`src/rtl/pp_rca_pkg.sv`:
```
`default_nettype none
// ============================================================================
// Module   : pp_rca_pkg
// Brief    : Shared defaults, stage-count helper and stage control record for
//            the pipelined ripple-carry adder. Macro: PP_RCA_OVF_EN.
// Revision : 1.0
// ============================================================================
package pp_rca_pkg;

    localparam int PP_RCA_WIDTH = 16;
    localparam int PP_RCA_SEG   = 4;

    function automatic int pp_rca_nstg(input int width, input int seg);
        return (seg < 1) ? 1 : width / seg;
    endfunction

    // Operand remainder and partial sum are WIDTH-dependent, so they travel
    // beside this record as parallel vectors.
    typedef struct packed {
        logic valid;
        logic carry;
`ifdef PP_RCA_OVF_EN
        logic ovf;
`endif
    } pp_rca_ctl_t;

endpackage
`default_nettype wire

```
`src/rtl/pp_rca_stage.sv`:
```
`default_nettype none
// ============================================================================
// Module   : pp_rca_stage
// Brief    : One SEG-bit adder segment plus its enable-gated stage register.
//            Macro: PP_RCA_OVF_EN adds the signed-overflow flag.
// Revision : 1.0
// ============================================================================
module pp_rca_stage
    import pp_rca_pkg::*;
#(
    parameter int WIDTH = PP_RCA_WIDTH,
    parameter int SEG   = PP_RCA_SEG,
    parameter int IDX   = 0
) (
    input  logic             clk,
    input  logic             rst_n,
    input  logic             en_i,
    input  pp_rca_ctl_t      ctl_i,
    input  logic [WIDTH-1:0] a_i,
    input  logic [WIDTH-1:0] b_i,
    input  logic [WIDTH-1:0] sum_i,
    output pp_rca_ctl_t      ctl_o,
    output logic [WIDTH-1:0] a_o,
    output logic [WIDTH-1:0] b_o,
    output logic [WIDTH-1:0] sum_o
);

    logic [SEG-1:0]   seg_a_w;
    logic [SEG-1:0]   seg_b_w;
    logic [SEG-1:0]   seg_s_w;
    logic             co_w;
    pp_rca_ctl_t      ctl_d;
    pp_rca_ctl_t      ctl_q;
    logic [WIDTH-1:0] sum_d;
    logic [WIDTH-1:0] sum_q;
    logic [WIDTH-1:0] a_q;
    logic [WIDTH-1:0] b_q;

    assign seg_a_w = a_i[IDX*SEG +: SEG];
    assign seg_b_w = b_i[IDX*SEG +: SEG];
    assign {co_w, seg_s_w} = {1'b0, seg_a_w} + {1'b0, seg_b_w} + {{SEG{1'b0}}, ctl_i.carry};

    always_comb begin
        ctl_d       = ctl_i;
        ctl_d.carry = co_w;
`ifdef PP_RCA_OVF_EN
        // Carry into the segment MSB is recovered from its sum and operand bits.
        ctl_d.ovf   = (seg_s_w[SEG-1] ^ seg_a_w[SEG-1] ^ seg_b_w[SEG-1]) ^ co_w;
`endif
        sum_d                  = sum_i;
        sum_d[IDX*SEG +: SEG]  = seg_s_w;
    end

    always_ff @(posedge clk or negedge rst_n) begin
        if (!rst_n) begin
            ctl_q <= '0;
            a_q   <= '0;
            b_q   <= '0;
            sum_q <= '0;
        end else if (en_i) begin
            ctl_q <= ctl_d;
            a_q   <= a_i;
            b_q   <= b_i;
            sum_q <= sum_d;
        end
    end

    assign ctl_o = ctl_q;
    assign a_o   = a_q;
    assign b_o   = b_q;
    assign sum_o = sum_q;

endmodule
`default_nettype wire

```
`src/rtl/pp_rca_pipe.sv`:
```
`default_nettype none
// ============================================================================
// Module   : pp_rca_pipe
// Brief    : Parametrised pipelined ripple-carry adder/subtractor with
//            valid/ready flow control. Macro: PP_RCA_OVF_EN adds ovf_o.
// Revision : 1.0
// ============================================================================
module pp_rca_pipe
    import pp_rca_pkg::*;
#(
    parameter int WIDTH = PP_RCA_WIDTH,
    parameter int SEG   = PP_RCA_SEG
) (
    input  logic             clk,
    input  logic             rst_n,
    input  logic             in_valid_i,
    output logic             in_ready_o,
    input  logic [WIDTH-1:0] a_i,
    input  logic [WIDTH-1:0] b_i,
    input  logic             cin_i,
    input  logic             sub_i,
    output logic             out_valid_o,
    input  logic             out_ready_i,
    output logic [WIDTH-1:0] s_o,
    output logic             cout_o
`ifdef PP_RCA_OVF_EN
    ,
    output logic             ovf_o
`endif
);

    localparam int NSTG = pp_rca_nstg(WIDTH, SEG);

    if ((SEG < 1) ? 1'b1 : ((WIDTH % SEG) != 0)) begin : g_bad_params
        $error("pp_rca_pipe: WIDTH must be a positive multiple of SEG");
    end

    logic             stall_w;
    logic             en_w;
    pp_rca_ctl_t      in_ctl_w;
    logic [WIDTH-1:0] in_b_w;
    pp_rca_ctl_t      stg_ctl_q [NSTG];
    logic [WIDTH-1:0] stg_a_q   [NSTG];
    logic [WIDTH-1:0] stg_b_q   [NSTG];
    logic [WIDTH-1:0] stg_sum_q [NSTG];

    // A stalled output freezes the whole pipe; bubbles are never squeezed out.
    assign stall_w    = out_valid_o && !out_ready_i;
    assign en_w       = !stall_w;
    assign in_ready_o = en_w;

    // Subtraction is A + ~B + 1, so the stage-0 carry is forced high.
    assign in_b_w = sub_i ? ~b_i : b_i;

    always_comb begin
        in_ctl_w       = '0;
        in_ctl_w.valid = in_valid_i;
        in_ctl_w.carry = sub_i | cin_i;
    end

    for (genvar k = 0; k < NSTG; k++) begin : g_stage
        pp_rca_ctl_t      ctl_in_w;
        logic [WIDTH-1:0] a_in_w;
        logic [WIDTH-1:0] b_in_w;
        logic [WIDTH-1:0] sum_in_w;

        if (k == 0) begin : g_first
            assign ctl_in_w = in_ctl_w;
            assign a_in_w   = a_i;
            assign b_in_w   = in_b_w;
            assign sum_in_w = '0;
        end else begin : g_next
            assign ctl_in_w = stg_ctl_q[k-1];
            assign a_in_w   = stg_a_q[k-1];
            assign b_in_w   = stg_b_q[k-1];
            assign sum_in_w = stg_sum_q[k-1];
        end

        pp_rca_stage #(
            .WIDTH (WIDTH),
            .SEG   (SEG),
            .IDX   (k)
        ) u_stage (
            .clk   (clk),
            .rst_n (rst_n),
            .en_i  (en_w),
            .ctl_i (ctl_in_w),
            .a_i   (a_in_w),
            .b_i   (b_in_w),
            .sum_i (sum_in_w),
            .ctl_o (stg_ctl_q[k]),
            .a_o   (stg_a_q[k]),
            .b_o   (stg_b_q[k]),
            .sum_o (stg_sum_q[k])
        );
    end

    // The last stage register is the output register.
    assign out_valid_o = stg_ctl_q[NSTG-1].valid;
    assign s_o         = stg_sum_q[NSTG-1];
    assign cout_o      = stg_ctl_q[NSTG-1].carry;
`ifdef PP_RCA_OVF_EN
    assign ovf_o       = stg_ctl_q[NSTG-1].ovf;
`endif

endmodule
`default_nettype wire

```
`config.mk`:
```
export PLATFORM = ihp-sg13g2
export DESIGN_NAME = pp_rca_pipe
export DESIGN_NICKNAME = d
export VERILOG_FILES = /design/src/rtl/pp_rca_pkg.sv /design/src/rtl/pp_rca_stage.sv /design/src/rtl/pp_rca_pipe.sv
export SDC_FILE = /design/constraint.sdc
export NUM_CORES = 1
export LEC_CHECK = 0
export ABC_CLOCK_PERIOD_IN_PS = 1090
export BUFFER_PORTS_ARGS = -buffer_cell sg13g2_buf_2
export CAP_MARGIN = 20
export CORE_MARGIN = 22
export CORE_UTILIZATION = 40
export DETAILED_ROUTE_END_ITERATION = 16
export SLEW_MARGIN = 30
export SYNTH_ARGS = -nofsm -noshare
export SYNTH_HDL_FRONTEND = slang
export SYNTH_HIERARCHICAL = 1
export SYNTH_SLANG_ARGS = --single-unit
export TNS_END_PERCENT = 30
```
`constraint.sdc`:
```
create_clock -name clk -period 1.09 [get_ports clk]
set_input_delay 0 -clock clk [delete_from_list [all_inputs] [get_ports clk]]
set_output_delay 0 -clock clk [all_outputs]
set_load 0.02 [all_outputs]
```
`ihp-sg13g2_excerpts/config.mk`:
```
# Excerpt of ihp-sg13g2/config.mk
# The design's config.mk overrides what is set with ?=.
export DONT_USE_CELLS += \
sg13g2_lgcp_1 \
sg13g2_sighold \
sg13g2_slgcp_1 \
sg13g2_dfrbp_2
export IO_PLACER_V ?= Metal2
export IO_PLACER_H ?= Metal3
export CORE_MARGIN ?= 17.5
export PLACE_DENSITY ?= 0.65
export MIN_ROUTING_LAYER    ?= Metal2
export MAX_ROUTING_LAYER    ?= Metal5
```
`ihp-sg13g2_excerpts/tech.lef`:
```
# Excerpt of ihp-sg13g2/lef/sg13g2_tech.lef
LAYER Metal2
  TYPE ROUTING ;
  DIRECTION VERTICAL ;
  PITCH 0.48 ;
  WIDTH 0.20 ;
END Metal2
LAYER Metal3
  TYPE ROUTING ;
  DIRECTION HORIZONTAL ;
  PITCH 0.42 ;
  WIDTH 0.20 ;
END Metal3
LAYER Metal4
  TYPE ROUTING ;
  DIRECTION VERTICAL ;
  PITCH 0.48 ;
  WIDTH 0.20 ;
END Metal4
LAYER Metal5
  TYPE ROUTING ;
  DIRECTION HORIZONTAL ;
  PITCH 0.42 ;
  WIDTH 0.20 ;
END Metal5
# Excerpt of ihp-sg13g2/lef/sg13g2_stdcell.lef
SITE CoreSite
  CLASS CORE ;
  SIZE 0.48 BY 3.78 ;
END CoreSite
```
`ihp-sg13g2_excerpts/setRC.tcl`:
```
# Excerpt of ihp-sg13g2/setRC.tcl
# Resistance in kohm and capacitance in pF, per um of wire. Final timing uses extracted values instead.
set_layer_rc -layer Metal2 -resistance 2.53519E-03 -capacitance 1.69121E-04
set_layer_rc -layer Metal3 -resistance 1.54329E-03 -capacitance 1.82832E-04
set_layer_rc -layer Metal4 -resistance 6.31424E-04 -capacitance 1.66454E-04
set_layer_rc -layer Metal5 -resistance 6.84051E-04 -capacitance 8.57431E-05
set_wire_rc -signal -resistance 2.07259E-03 -capacitance 1.73072E-04
set_wire_rc -clock -resistance 2.48603E-03 -capacitance 1.44812E-04
```
`ihp-sg13g2_excerpts/cells.lib`:
```
/* Parts of the Liberty data used for synthesis and timing (excerpt, values as in the source). It
   holds, for a selection of cell families, the type with the most total area after synthesis of the
   first run. It also covers part of the worst setup path after synthesis of the first run. Delay
   tables are given for some arcs of that path. Where several tables fit an arc's edges, the slowest
   sets its delay; tables that set no delay on this path are left out. The other tables are samples,
   cut to their first index points. Everything else is left out. */
/* ihp-sg13g2/lib/sg13g2_stdcell_typ_1p20V_25C.lib */
library (sg13g2_stdcell_typ_1p20V_25C) {
  delay_model : table_lookup;
  capacitive_load_unit (1,pf);
  leakage_power_unit : "1pW";
  time_unit : "1ns";
  voltage_unit : "1V";
  nom_temperature : 25;
  nom_voltage : 1.2;
  operating_conditions (sg13g2_stdcell_typ_1p20V_25C) {
    process : 1;
    temperature : 25;
    voltage : 1.2;
  }
  power_lut_template (POWER_7x7ds1) {
    variable_1 : input_transition_time;
    variable_2 : total_output_net_capacitance;
  }
  lu_table_template (TIMING_DELAY_7x7ds1) {
    variable_1 : input_net_transition;
    variable_2 : total_output_net_capacitance;
  }
  power_lut_template (passive_POWER_7x1ds1) {
    variable_1 : input_transition_time;
  }
  cell (sg13g2_a21oi_1) {
    area : 9.072;
    cell_leakage_power : 114.477;
    pin (Y) {
      direction : "output";
      function : "!((A1*A2)+B1)";
    }
    pin (A1) {
      direction : "input";
      capacitance : 0.00301392;
    }
    pin (A2) {
      direction : "input";
      capacitance : 0.00304949;
    }
    pin (B1) {
      direction : "input";
      capacitance : 0.00287829;
    }
  }
  cell (sg13g2_dfrbpq_1) {
    area : 48.9888;
    cell_leakage_power : 510.516;
    pin (Q) {
      direction : "output";
      function : "IQ";
      timing () {
        related_pin : "CLK";
        timing_sense : non_unate;
        timing_type : rising_edge;
        cell_fall (TIMING_DELAY_7x7ds1) {
          index_1 ("0.0186, 0.0966, 0.174, 0.3294, 0.6408, 1.263, 2.5074");
          index_2 ("0.001, 0.0234, 0.039, 0.0648, 0.108, 0.18, 0.3");
          values ( \
            "0.154285, 0.209118, 0.243731, 0.300859, 0.396453, 0.555453, 0.820278", \
            "0.191894, 0.246853, 0.281603, 0.338701, 0.434144, 0.593605, 0.857955", \
            "0.217177, 0.272107, 0.306819, 0.363899, 0.459339, 0.618299, 0.883161", \
            "0.253708, 0.308658, 0.343414, 0.400468, 0.495945, 0.654813, 0.919667", \
            "0.304544, 0.359502, 0.394272, 0.451322, 0.546755, 0.705678, 0.97054", \
            "0.373717, 0.428682, 0.463415, 0.520528, 0.615938, 0.774976, 1.03977", \
            "0.460282, 0.51517, 0.549932, 0.607023, 0.702482, 0.861511, 1.12629" \
          );
        }
      }
    }
    pin (CLK) {
      direction : "input";
      capacitance : 0.00276968;
      internal_power () {
        rise_power (passive_POWER_7x1ds1) {
          index_1 ("0.0186, 0.0966, 0.174");
          values ( \
            "0.0110468, 0.0106605, 0.0106869" \
          );
        }
      }
    }
    pin (D) {
      direction : "input";
      capacitance : 0.00141962;
    }
    pin (RESET_B) {
      direction : "input";
      capacitance : 0.00508666;
    }
    ff (IQ,IQN) {
      clear : "RESET_B'";
      clocked_on : "CLK";
      next_state : "D";
    }
  }
  cell (sg13g2_mux2_1) {
    area : 18.144;
    cell_leakage_power : 246.339;
    pin (X) {
      direction : "output";
      function : "(!S*A0)+(S*A1)";
      internal_power () {
        related_pin : "S";
        rise_power (POWER_7x7ds1) {
          index_1 ("0.0186, 0.0966");
          index_2 ("0.001, 0.0234");
          values ( \
            "0.00907677, 0.00945737", \
            "0.00898543, 0.00934673" \
          );
        }
      }
    }
    pin (A0) {
      direction : "input";
      capacitance : 0.00278055;
    }
    pin (A1) {
      direction : "input";
      capacitance : 0.00288461;
    }
    pin (S) {
      direction : "input";
      capacitance : 0.00505031;
    }
  }
  cell (sg13g2_mux2_2) {
    area : 19.9584;
    pin (X) {
      direction : "output";
      function : "(!S*A0)+(S*A1)";
      timing () {
        related_pin : "S";
        timing_sense : negative_unate;
        timing_type : combinational;
        when : "(A0 * !A1)";
        cell_fall (TIMING_DELAY_7x7ds1) {
          index_1 ("0.0186, 0.0966, 0.174, 0.3294, 0.6408, 1.263, 2.5074");
          index_2 ("0.001, 0.0468, 0.078, 0.1296, 0.216, 0.36, 0.6");
          values ( \
            "0.15996, 0.238554, 0.27659, 0.335951, 0.43254, 0.592519, 0.858846", \
            "0.193317, 0.272163, 0.310003, 0.369416, 0.466192, 0.626262, 0.892759", \
            "0.214624, 0.293276, 0.331283, 0.390525, 0.48729, 0.647503, 0.913652", \
            "0.245266, 0.323874, 0.36169, 0.42102, 0.517797, 0.677954, 0.944068", \
            "0.28999, 0.36845, 0.406695, 0.465923, 0.56268, 0.722743, 0.98889", \
            "0.352524, 0.431608, 0.469421, 0.528779, 0.62552, 0.785975, 1.05203", \
            "0.437078, 0.517357, 0.555379, 0.61486, 0.71183, 0.872073, 1.13843" \
          );
        }
      }
    }
    pin (A0) {
      direction : "input";
      capacitance : 0.00277208;
    }
    pin (A1) {
      direction : "input";
      capacitance : 0.00287527;
    }
    pin (S) {
      direction : "input";
      capacitance : 0.00504218;
    }
  }
  cell (sg13g2_xnor2_1) {
    area : 14.5152;
    cell_leakage_power : 194.767;
    pin (Y) {
      direction : "output";
      function : "!(A^B)";
    }
    pin (A) {
      direction : "input";
      capacitance : 0.00562179;
    }
    pin (B) {
      direction : "input";
      capacitance : 0.00508831;
    }
  }
}
```
# Word level (Yosys, flattened, before mapping)
# Cells that the tools add are included.
# classes
bitwise	2
n_shift	0
addsub	8
n_mul	0
div_mod_pow	0
n_reduce_logical	3
n_lt_le_gt_ge	0
muxes	1
n_eq_ne	0
# ops
cell	count
4-bit by 4-bit adder with 5-bit output	4
5-bit by 1-bit adder with 5-bit output	4
16-bit 2-to-1 mux	1
16-bit NOT	1
1-bit logical NOT	2
1-bit logical AND	1
1-bit OR	1
# totals
ff_bits	144
mem_bits_ro	0
out_inout_bits	19
ram_bits	0
inputBits	38
mem_count	0
latchBits	0

# Logic depth before layout (Yosys ltp)
# Gate-level depths: netlist of the first run.
# logic_depth
word_depth	4
depth_mapped	7
mapped_depth_nobuf	6

# Modules after synthesis
# Netlist of the first run, hierarchy kept.
# by_module_without_submodules
mod	instances	cells_each	area_each_um2
pp_rca_stage (g_stage[0].u_stage ...)	3	135	3703.1
pp_rca_stage (g_stage[3].u_stage)	1	138	3754.0
pp_rca_pipe	1	21	350.2

# Worst setup path before layout of the first run
# Ideal clock, no wire load.
# synth_timing
path_type	register -> register
startpoint	register g_stage[3].u_stage.ctl_q, in the netlist g_stage[3].u_stage/ctl_o[1]
endpoint	register g_stage[0].u_stage.b_q[0]
t_arrival_ps	933
period_less_slack_ps	1057
stages_incl_launch_ff	6
setup_slack_ps	33
setup_ps	124
cell_sequence	dfrbpq_1 nand2b_1 buf_2 buf_4 buf_4 mux2_2
# synth_via
elab_chain_cells	1
# synth_lines
item	line	rtl
start, declared	pp_rca_stage.sv:33	pp_rca_ctl_t ctl_q;
start signal, assigned	pp_rca_stage.sv:61	ctl_q <= ctl_d;
1-bit logical AND	pp_rca_pipe.sv:48	assign stall_w = out_valid_o && !out_ready_i;
end signal, assigned	pp_rca_stage.sv:63	b_q <= b_i;
end, declared	pp_rca_stage.sv:37	logic [WIDTH-1:0] b_q;
# No other way between the ends.
# A chain may end at the register's enable or synchronous reset.

# Worst setup path in the final report of the first run
# layout_timing
startpoint	register g_stage[3].u_stage.ctl_q, in the netlist g_stage[3].u_stage/ctl_o[1]
endpoint	register g_stage[3].u_stage.ctl_q, in the netlist g_stage[3].u_stage/ctl_o[0]
# layout_via
elab_chain_cells	1
# layout_lines
item	line
1-bit logical AND	pp_rca_pipe.sv:48
# No other way between the ends.

# The excerpt's cells in the synthesized netlist of the first run
# synth_cells_by_type
lib_cell	count	area_um2
dfrbpq_1	200	9797.8
mux2_1	189	3429.2
xnor2_1	23	333.8
a21oi_1	19	172.4
mux2_2	4	79.8
types not in the excerpt (22)	129	1400.4
total	564	15213.4

# Worst setup path after synthesis of the first run, arc by arc
# Ideal clock, no wire load.
# synth_path_start
path_type	register -> register
launch_clk_at_ns	0.0000
# synth_arcs
lib_cell	arc	edge_in_out	input_slew_ns	load_cap_pF	cell_delay_ns
dfrbpq_1	CLK->Q	rise->fall	0.0000	0.0256	0.2051
nand2b_1	B->Y	fall->rise	0.0854	0.0306	0.1482
buf_2	A->X	rise->rise	0.1424	0.0177	0.1341
buf_4	A->X	rise->rise	0.0517	0.0497	0.1286
buf_4	A->X	rise->rise	0.0662	0.0492	0.1360
mux2_2	S->X	rise->fall	0.0660	0.0014	0.1810
# synth_path_end
t_arrival_ns	0.9330
t_required_ns	0.9664
setup_slack_ns	0.0334

==> results of run 1 <==
-- tightest hold or removal path: stages --
cell and delay (ns):
buf_2 0.06, xor2_1 0.10, mux2_1 0.12
-- timing repair --
| action | CTS | global route |
|---|---|---|
| cloned | 0 | 0 |
| resized for setup | 1 | 2 |
| hold endpoints to repair | 26 | 0 |
| hold buffers | 26 | 0 |
| setup buffers | 1 | 0 |
| setup endpoints to repair | 23 | 3 |
-- sequential cells by signal (all words and copies together), names as in the netlist --
register,cells
g_stage.u_stage/a_o,24
g_stage.u_stage/sum_o,40
g_stage.u_stage/b_o,24
g_stage.u_stage/ctl_o,8
-- metal layers --
metal   wire, um  global-route usage, %  vias up
Metal5         0                      0        -
Metal4       185                      0        0
Metal3      5770                   8.55       34
Metal2      6350                   12.2     1241
Metal1         -                      -     1559
-- report_power, final --
group	total (W)	internal (W)	switching, W
registers	0.00754	0.00686	0.000675
clock network	0.00317	0.00219	0.000978
logic	0.00360	0.00211	0.00149
-- worst max path at each step --
stage	from	depth (start not counted)	end
after floorplan	g_stage[3].u_stage/ctl_o[1]	5	g_stage[0].u_stage/b_o[4]
after global placement	g_stage[3].u_stage/ctl_o[1]	5	g_stage[3].u_stage/ctl_o[0]
after global routing	g_stage[3].u_stage/ctl_o[1]	8	g_stage[3].u_stage/sum_o[15]
after detailed placement	g_stage[3].u_stage/ctl_o[1]	5	g_stage[2].u_stage/ctl_o[1]
final	g_stage[3].u_stage/ctl_o[1]	6	g_stage[3].u_stage/ctl_o[0]
after CTS	g_stage[3].u_stage/ctl_o[1]	5	g_stage[2].u_stage/ctl_o[1]
-- final cells by class --
| type | instances | area [um2] |
|---|---|---|
| Timing Repair Buffer | 127 | 1360 |
| Sequential cell | 96 | 4700 |
| Fill cell | 1068 | 9950 |
| Clock buffer | 17 | 749 |
| Inverter | 4 | 21.8 |
| Multi-Input combinational cell | 229 | 3150 |
-- stage by stage --
step                      instances  area [um2]
after floorplan                 351        8180
after global placement          428        8790
after detailed placement        430        8810
after CTS                       473        9980
after global routing            473        9990
final                           473        9990
==> metrics, run 1 <==
CP cell instances=nand2b_1 -> buf_4 -> buf_1 -> buf_1 -> nand4_1 -> nand4_1; vias=2834; Crit Path Category=flop to flop; Placer Congestion=0.496; total gr overflow=0; Reg clk slew, reported paths=0.03 ns; f_max=1.01 GHz; Tot Pwr=0.0143 W; min cycle time layout=0.994 ns; first-pass GRT wire length=19.8 mm; routed vias/inst=5.99; clk buf depth=2; post-layout util=50.1%; Crit-path slowest cell=dfrbpq_1; IO buf count=56; num rows=37; Max Cap Viol=0; Detailed Place HPWL=9.48 mm; largest delay contributor family on the critical path=buffers and inverters; Rel. slew slack=89.6%; crit path max fanout=7; RR Endpoint=g_stage[3].u_stage/ctl_o[0]; Clock Sinks=96; Largest stage delay, worst path=0.19 ns; Least-Margin Pin Slew=0.261 ns; H-tree Lvls=4; Root Driver=buf_8; antenna violations before repair=0; r2r startpoint=g_stage[3].u_stage/ctl_o[1]; n_diodes=0; residual DRC count=0; TAP cells=0; Starting Density=41.0%; hold path endpoint=g_stage[0].u_stage/b_o[14]; Sum Neg Setup Slack=0 ns; Leak Pwr=704 nW; Clk Latency, worst-skew pair=0.29 ns; HP Start=b_i[14]; failing checks=max-fanout violations; Final WS setup=0.0957 ns; Nets=513; Critical Path AT=1.16 ns; Detailed Routing Iterations Pass 1=4; number of global-route vias before repair=3091; max-fanout violation count=1; startpoint types=flop; Tcrit/Tclk final=91.2%; 1st-iter DRT viols=96; largest net degree at the start of global routing=17; critical path required time=1.26 ns; hold depth=3; Peak VDD IR=0.0238 V; Die X=187 um; HP Class=input port to flop; area delta synth->final=22.1%; final setup vio count=0; synthesized area=0.00818 mm2; Setup crit end kind=flop; dpl ws=-0.135 ns; cells on worst reg2reg path=6; routed wire length=12.3 mm; Core Area=0.0199 mm2; skew final=0.00369 ns; number of top-level pins=57; remaining antenna violation count after routing=0; All-Layer GR Usage=5.08%; reg2reg setup slack=0.1 ns; drt wl/cell=26.0 um; commonest cells after routing, fill and taps aside=96 x dfrbpq_1, 89 x mux2_1, 63 x buf_2, 29 x buf_1, 26 x dlygate4sd3_1; Crit path buffers/inverters=3; Final Max Tran Viols=0; status=complete, but fails checks; CTS Buf Count=17; final hold slack=0.0184 ns; commonest non-fill, non-tap cell in the layout=dfrbpq_1; number of synthesis warnings=7; Post-Syn Area per Cell=23.3 um2; RSZ-0062 raised after global routing=yes; full die area=0.0350 mm2; Power Density=1430 mW/mm2; synthesized instance count=351; Die Y=187 um; post-synthesis net count=389; share of cells above drive strength 1=20.1%; CTS tree=built; Final Hold Fails=0
Note: power is estimated with default switching activity, not from simulation.
==> run 2: changes to the inputs <==
--- a/config.mk
+++ b/config.mk
@@ -9,8 +9,9 @@
 export BUFFER_PORTS_ARGS = -buffer_cell sg13g2_buf_2
 export CAP_MARGIN = 20
 export CORE_MARGIN = 22
-export CORE_UTILIZATION = 40
+export CORE_UTILIZATION = 63
 export DETAILED_ROUTE_END_ITERATION = 16
+export PLACE_DENSITY = 0.83
 export SLEW_MARGIN = 30
 export SYNTH_ARGS = -nofsm -noshare
 export SYNTH_HDL_FRONTEND = slang
==> run 2 against run 1 <==
Against the previous run: the run still ends with max-fanout violations unresolved; clock skew rose by 0.00082 ns; core utilization grew 27 points; design area decreased by 4.0%; sequential cell count unchanged; largest cell class unchanged; fmax shrank 1.2%.
==> metrics, run 2 (synthesis results as in run 1) <==
status=complete, but fails checks; failing checks=max-fanout violations; Gate power share=27.4% (+2.2 points); Peak VDD IR=0.0130 V (-46%); HP Class=input port to async pin; All-Layer GR Usage=7.10% (+2.0 points); residual DRC count=0 (unchanged); post-layout util=76.9% (+27 points); 1st-iter DRT viols=105 (+9.4%); Largest stage delay, worst path=0.20 ns (about the same); full die area=0.0249 mm2 (-29%); cell count after placement=423 (-1.6%); number of top-level pins=57 (unchanged); Detailed Routing Iterations Pass 1=4 (unchanged); Sw Pwr=0.00302 W (-3.9%); IO buf count=56 (unchanged); Placer Congestion=0.511 (+2.9%); Die Y=158 um (-16%); Max Cap Viol=0 (unchanged); Nets=511 (-0.39%); internal power=0.0100 W (-10%); commonest cells after routing, fill and taps aside=96 x dfrbpq_1, 89 x mux2_1, 68 x buf_2, 29 x dlygate4sd3_1, 26 x buf_1; Crit-path slowest cell=dfrbpq_1; routed vias/inst=5.96 (-0.60%); Least-Margin Pin Slew=0.243 ns (-0.0176 ns); post-route non-filler standard cell count=471 (-0.42%); RR Endpoint=g_stage[1].u_stage/sum_o[7]; routed wire length=12.4 mm (+0.63%); H-tree Lvls=4 (unchanged); final hold slack=0.0288 ns (+0.0104 ns); Net Sw Frac=23.2% (+1.2 points); Power Density=1360 mW/mm2 (-5.0%); crit path max fanout=8 (+1); num rows=29 (-22%); Core Area=0.0125 mm2 (-37%); Crit Path Category=flop to flop; Crit path buffers/inverters=3 (unchanged); TAP cells=0 (unchanged); largest delay contributor family on the critical path=simple AND/OR/NAND/NOR gates; vias=2805 (-1.0%); CP cell instances=nand2b_1 -> buf_8 -> buf_8 -> inv_1 -> nor2_1 -> a22oi_1 -> nand3_1; Die X=158 um (-16%); drt wl/cell=26.3 um (+1.1%); largest net degree at the start of global routing=17 (unchanged); Sum Neg Setup Slack=0 ns (unchanged); first-pass GRT wire length=19.5 mm (-1.5%); Tcrit/Tclk final=92.3% (+1.1 points); area delta synth->final=17.3%; Final Hold Fails=0 (unchanged); max-fanout violation count=1 (unchanged); n_diodes=0 (unchanged); Root Driver=buf_4; Starting Density=65.6% (+25 points); Leak Pwr=261 nW (-63%); sequential share of power=58.1% (+5.4 points); number of flip-flops in the largest register=40 (unchanged); Clock Power Share=14.5% (-7.7 points); Rel. slew slack=90.3% (+0.70 points); startpoint types=flop; min cycle time layout=1.01 ns (+0.0123 ns); reg2reg setup slack=0.08 ns (about the same); dpl ws=0.0866 ns (+0.222 ns); top routing layer in use=Metal4; commonest non-fill, non-tap cell in the layout=dfrbpq_1; CTS Buf Count=17 (unchanged); WL Metal4=155 um (-16%); final setup vio count=0 (unchanged); Reg clk slew, reported paths=0.03 ns (about the same); Setup crit end kind=flop; # fillers=480 (-55%); Final WS setup=0.0834 ns (-0.0123 ns); Detailed Place HPWL=9.19 mm (-3.0%); Final Max Tran Viols=0 (unchanged); Metal2 wire length=6.85 mm (+8.0%); cells on worst reg2reg path=7 (+1); RSZ-0062 raised after global routing=no; share of cells above drive strength 1=19.7% (-0.34 points); CTS tree=built; total gr overflow=0 (unchanged); clk buf depth=2 (unchanged); number of global-route vias before repair=2987 (-3.4%); Clk Latency, worst-skew pair=0.34 ns (+0.05 ns); Clock Sinks=96 (unchanged); skew final=0.00452 ns (+0.000824 ns); critical path required time=1.30 ns (+0.04 ns); CP most frequent cell=buf_8; f_max=0.993 GHz (-1.2%); remaining antenna violation count after routing=0 (unchanged); Metal3 wire length=5.37 mm (-6.9%); antenna violations before repair=0 (unchanged); Critical Path AT=1.21 ns (+0.05 ns); r2r startpoint=g_stage[3].u_stage/ctl_o[1]
run 2: changes by cell type in the layout (fill, tap and decap cells not counted):
cell           change
buf_16            -16
buf_8             +14
buf_2              +5
buf_4              -5
buf_1              -3
dlygate4sd3_1      +3
run 2: metal layers:
layer	global-route usage, %	up-vias
Metal4	0.0188	0
Metal5	0	-
Metal3	11.0	27
Metal1	-	1537
Metal2	18.2	1241
run 2: per-stage QoR:
stage,power [W],cell area [um2]
floorplan,0.0102,8180
global placement,0.0109,8710
detailed placement,0.0111,8710
CTS,0.0131,9580
global route,0.0137,9590
finish,0.0130,9590
run 2: timing repair:
action | 4_1_cts | 5_1_grt
resized for setup | 0 | 0
hold buffers | 29 | 0
hold endpoints to repair | 28 | 0
setup endpoints to repair | 0 | 1
setup buffers | 0 | 2
run 2: area by class of cell:
| cell class | instances | area, um2 | area share (%) |
|---|---|---|---|
| sequential | 96 | 4700 | 49.0 |
| timing repair buffer | 125 | 1330 | 13.8 |
| inverter | 4 | 21.8 | 0.227 |
| multi-input combinational | 229 | 3150 | 32.8 |
| clock buffer | 17 | 392 | 4.08 |
run 2: worst max-delay path by stage:
stage                                        endpoint  depth (start not counted)                        start
final                     g_stage[1].u_stage/sum_o[7]                          7  g_stage[3].u_stage/ctl_o[1]
after detailed placement  g_stage[0].u_stage/sum_o[3]                          6                        sub_i
after CTS                 g_stage[1].u_stage/sum_o[7]                          7  g_stage[3].u_stage/ctl_o[1]
after global routing      g_stage[2].u_stage/sum_o[8]                          4  g_stage[3].u_stage/ctl_o[1]
after global placement    g_stage[0].u_stage/sum_o[3]                          6                        sub_i
after floorplan             g_stage[0].u_stage/b_o[4]                          5  g_stage[3].u_stage/ctl_o[1]
run 2: power by group through the flow:
stage / combinational, W / sequential (W) / clock (W)
floorplan: 0.00259 / 0.00759 / 0
detailed placement: 0.00348 / 0.00765 / 0
finish: 0.00357 / 0.00758 / 0.00190
CTS: 0.00357 / 0.00760 / 0.00193
global route: 0.00390 / 0.00773 / 0.00204
global placement: 0.00334 / 0.00758 / 0
==> run 3: changes to the inputs <==
--- a/config.mk
+++ b/config.mk
@@ -5,6 +5,7 @@
 export SDC_FILE = /design/constraint.sdc
 export NUM_CORES = 1
 export LEC_CHECK = 0
+export ABC_AREA = 1
 export ABC_CLOCK_PERIOD_IN_PS = 1090
 export BUFFER_PORTS_ARGS = -buffer_cell sg13g2_buf_2
 export CAP_MARGIN = 20
==> run 3 against run 2 <==
Against the previous run: the flow still finishes with violations (max-fanout violations); core utilization is 0.62 points lower; via count shrank 8.1%; power shrank 4.2%; synthesized cell count shrank 1.4%; design area down 2.5%; fmax grew 3.7%; non-clock buffer count is 3 higher; register-to-register slack better by 0.04 ns; clock-buffer cell count unchanged; sequential cell count stayed put; largest cell class unchanged.
==> metrics, run 3 <==
Nets=509 (-0.39%); commonest cells after routing, fill and taps aside=96 x dfrbpq_1, 76 x mux2_1, 66 x buf_2, 32 x dlygate4sd3_1; status=complete, but fails checks; Final Hold Fails=0 (unchanged); Crit Path Category=flop to output port; crit path max fanout=6 (-2); final hold slack=0.0204 ns (-0.00833 ns); All-Layer GR Usage=6.47% (-0.64 points); Final Max Tran Viols=0 (unchanged); synthesized instance count=346 (-1.4%); Post-Syn Area per Cell=23.0 um2 (-1.5%); Root Driver=buf_4; reg2reg setup slack=0.12 ns (+0.04 ns); H-tree Lvls=4 (unchanged); IO buf count=56 (unchanged); TAP cells=0 (unchanged); synthesized area=0.00794 mm2 (-2.9%); drt wl/cell=23.1 um (-12%); number of global-route vias before repair=2811 (-5.9%); RR Endpoint=g_stage[0].u_stage/a_o[6]; 1st-iter DRT viols=94 (-10%); Setup crit end kind=output port; Detailed Place HPWL=8.05 mm (-12%); Tot Pwr=0.0125 W (-4.2%); Rel. slew slack=91.0% (+0.69 points); Max Cap Viol=0 (unchanged); num rows=29 (unchanged); Die X=156 um (-1.1%); routed wire length=10.8 mm (-13%); min cycle time layout=0.971 ns (-0.0357 ns); Tcrit/Tclk final=89.1% (-3.3 points); HP Class=input port to flop; Critical Path Source=g_stage[3].u_stage/ctl_o[1]; # hold bufs at CTS=32 (+10%); critical path required time=1.09 ns (-0.21 ns); area delta synth->final=17.8%; # fillers=472 (-1.7%); share of cells above drive strength 1=24.1% (+4.3 points); Core Area=0.0123 mm2 (-1.7%); Starting Density=64.8% (-0.83 points); Largest stage delay, worst path=0.20 ns (about the same); Least-Margin Pin Slew=0.226 ns (-0.0174 ns); number of synthesis warnings=7 (unchanged); first-pass GRT wire length=17.3 mm (-11%); cells on worst reg2reg path=4 (-3); post-synthesis net count=384 (-1.3%); remaining antenna violation count after routing=0 (unchanged); Crit path buffers/inverters=2 (-1); Sum Neg Setup Slack=0 ns (unchanged); Leak Pwr=262 nW (+0.30%); largest delay contributor family on the critical path=buffers and inverters; routed vias/inst=5.49 (-7.7%); CTS Buf Count=17 (unchanged); RSZ-0062 raised after global routing=no; Reg clk slew, reported paths=0.03 ns (about the same); final setup vio count=0 (unchanged); number of top-level pins=57 (unchanged); f_max=1.03 GHz (+3.7%); n_diodes=0 (unchanged); CP cell instances=nand2b_1 -> buf_1 -> buf_2; Die Y=156 um (-1.1%); startpoint types=flop; full die area=0.0244 mm2 (-2.1%); commonest non-fill, non-tap cell in the layout=dfrbpq_1; CTS resizes=0 (unchanged); max-fanout violation count=1 (unchanged); Crit-path slowest cell=dfrbpq_1; Critical Path AT=0.97 ns (-0.24 ns); Placer Congestion=0.515 (+0.88%); clk buf depth=2 (unchanged); Peak VDD IR=0.0218 V (+68%); Post-CTS Setup Repair Bufs=0 (unchanged); CTS tree=built; Detailed Routing Iterations Pass 1=4 (unchanged); r2r startpoint=g_stage[3].u_stage/ctl_o[1]; number of flip-flops in the largest register=40 (unchanged); Power Density=1340 mW/mm2 (-1.7%); HP Start=a_i[0]; antenna violations before repair=0 (unchanged); Clk Latency, worst-skew pair=0.34 ns (about the same); Clock Sinks=96 (unchanged); total gr overflow=0 (unchanged); skew final=0.00192 ns (-0.00260 ns); hold path endpoint=g_stage[0].u_stage/sum_o[1]; failing checks=max-fanout violations; vias=2577 (-8.1%); hold depth=5; residual DRC count=0 (unchanged); largest net degree at the start of global routing=17 (unchanged)
[run 3: through the flow]
| step | cell area [um2] | std cells | utilization, % | setup WS, ns |
|---|---|---|---|---|
| after floorplan | 7940 | 346 | - | 0.0979 |
| after global placement | 8440 | 420 | 68.9 | 0.171 |
| final | 9360 | 469 | 76.3 | 0.119 |
| after CTS | 9360 | 469 | 76.3 | 0.0924 |
| after global routing | 9360 | 469 | 76.3 | 0.0358 |
| after detailed placement | 8440 | 420 | 68.9 | 0.118 |
[run 3: report_power, final]
group / internal, W / switching, W / total (W)
sequential: 0.00682 / 0.000574 / 0.00740
combinational: 0.00179 / 0.00144 / 0.00323
clock: 0.00111 / 0.000777 / 0.00188
[run 3: how the worst max path moves through the flow]
stage / endpoint / slack (ns) / depth (start not counted)
after global routing: in_ready_o / 0.04 / 3
after global placement: g_stage[0].u_stage/sum_o[3] / 0.17 / 8
final: in_ready_o / 0.12 / 3
after CTS: in_ready_o / 0.09 / 3
after detailed placement: g_stage[0].u_stage/b_o[7] / 0.12 / 4
after floorplan: g_stage[1].u_stage/sum_o[0] / 0.1 / 4
[run 3: layout make-up]
| type | count | area [um2] | share of cell area (%) |
|---|---|---|---|
| multi-input cells | 213 | 2820 | 30.1 |
| clock buffers | 17 | 392 | 4.19 |
| inverters | 15 | 88.9 | 0.950 |
| flip-flops and latches | 96 | 4700 | 50.3 |
| repair buffers | 128 | 1350 | 14.5 |
[run 3: per-layer routing]
metal	wire length (um)	track usage, %	vias to the layer above
Metal1	-	-	1465
Metal2	5860	16.1	1104
Metal3	4930	10.4	8
Metal4	21	0	0
Metal5	0	0	-
[run 3: worst min-delay path, stage by stage]
cell,delay [ns]
buf_2,0.06
nand2_1,0.04
o21ai_1,0.08
xnor2_1,0.08
a21oi_1,0.05
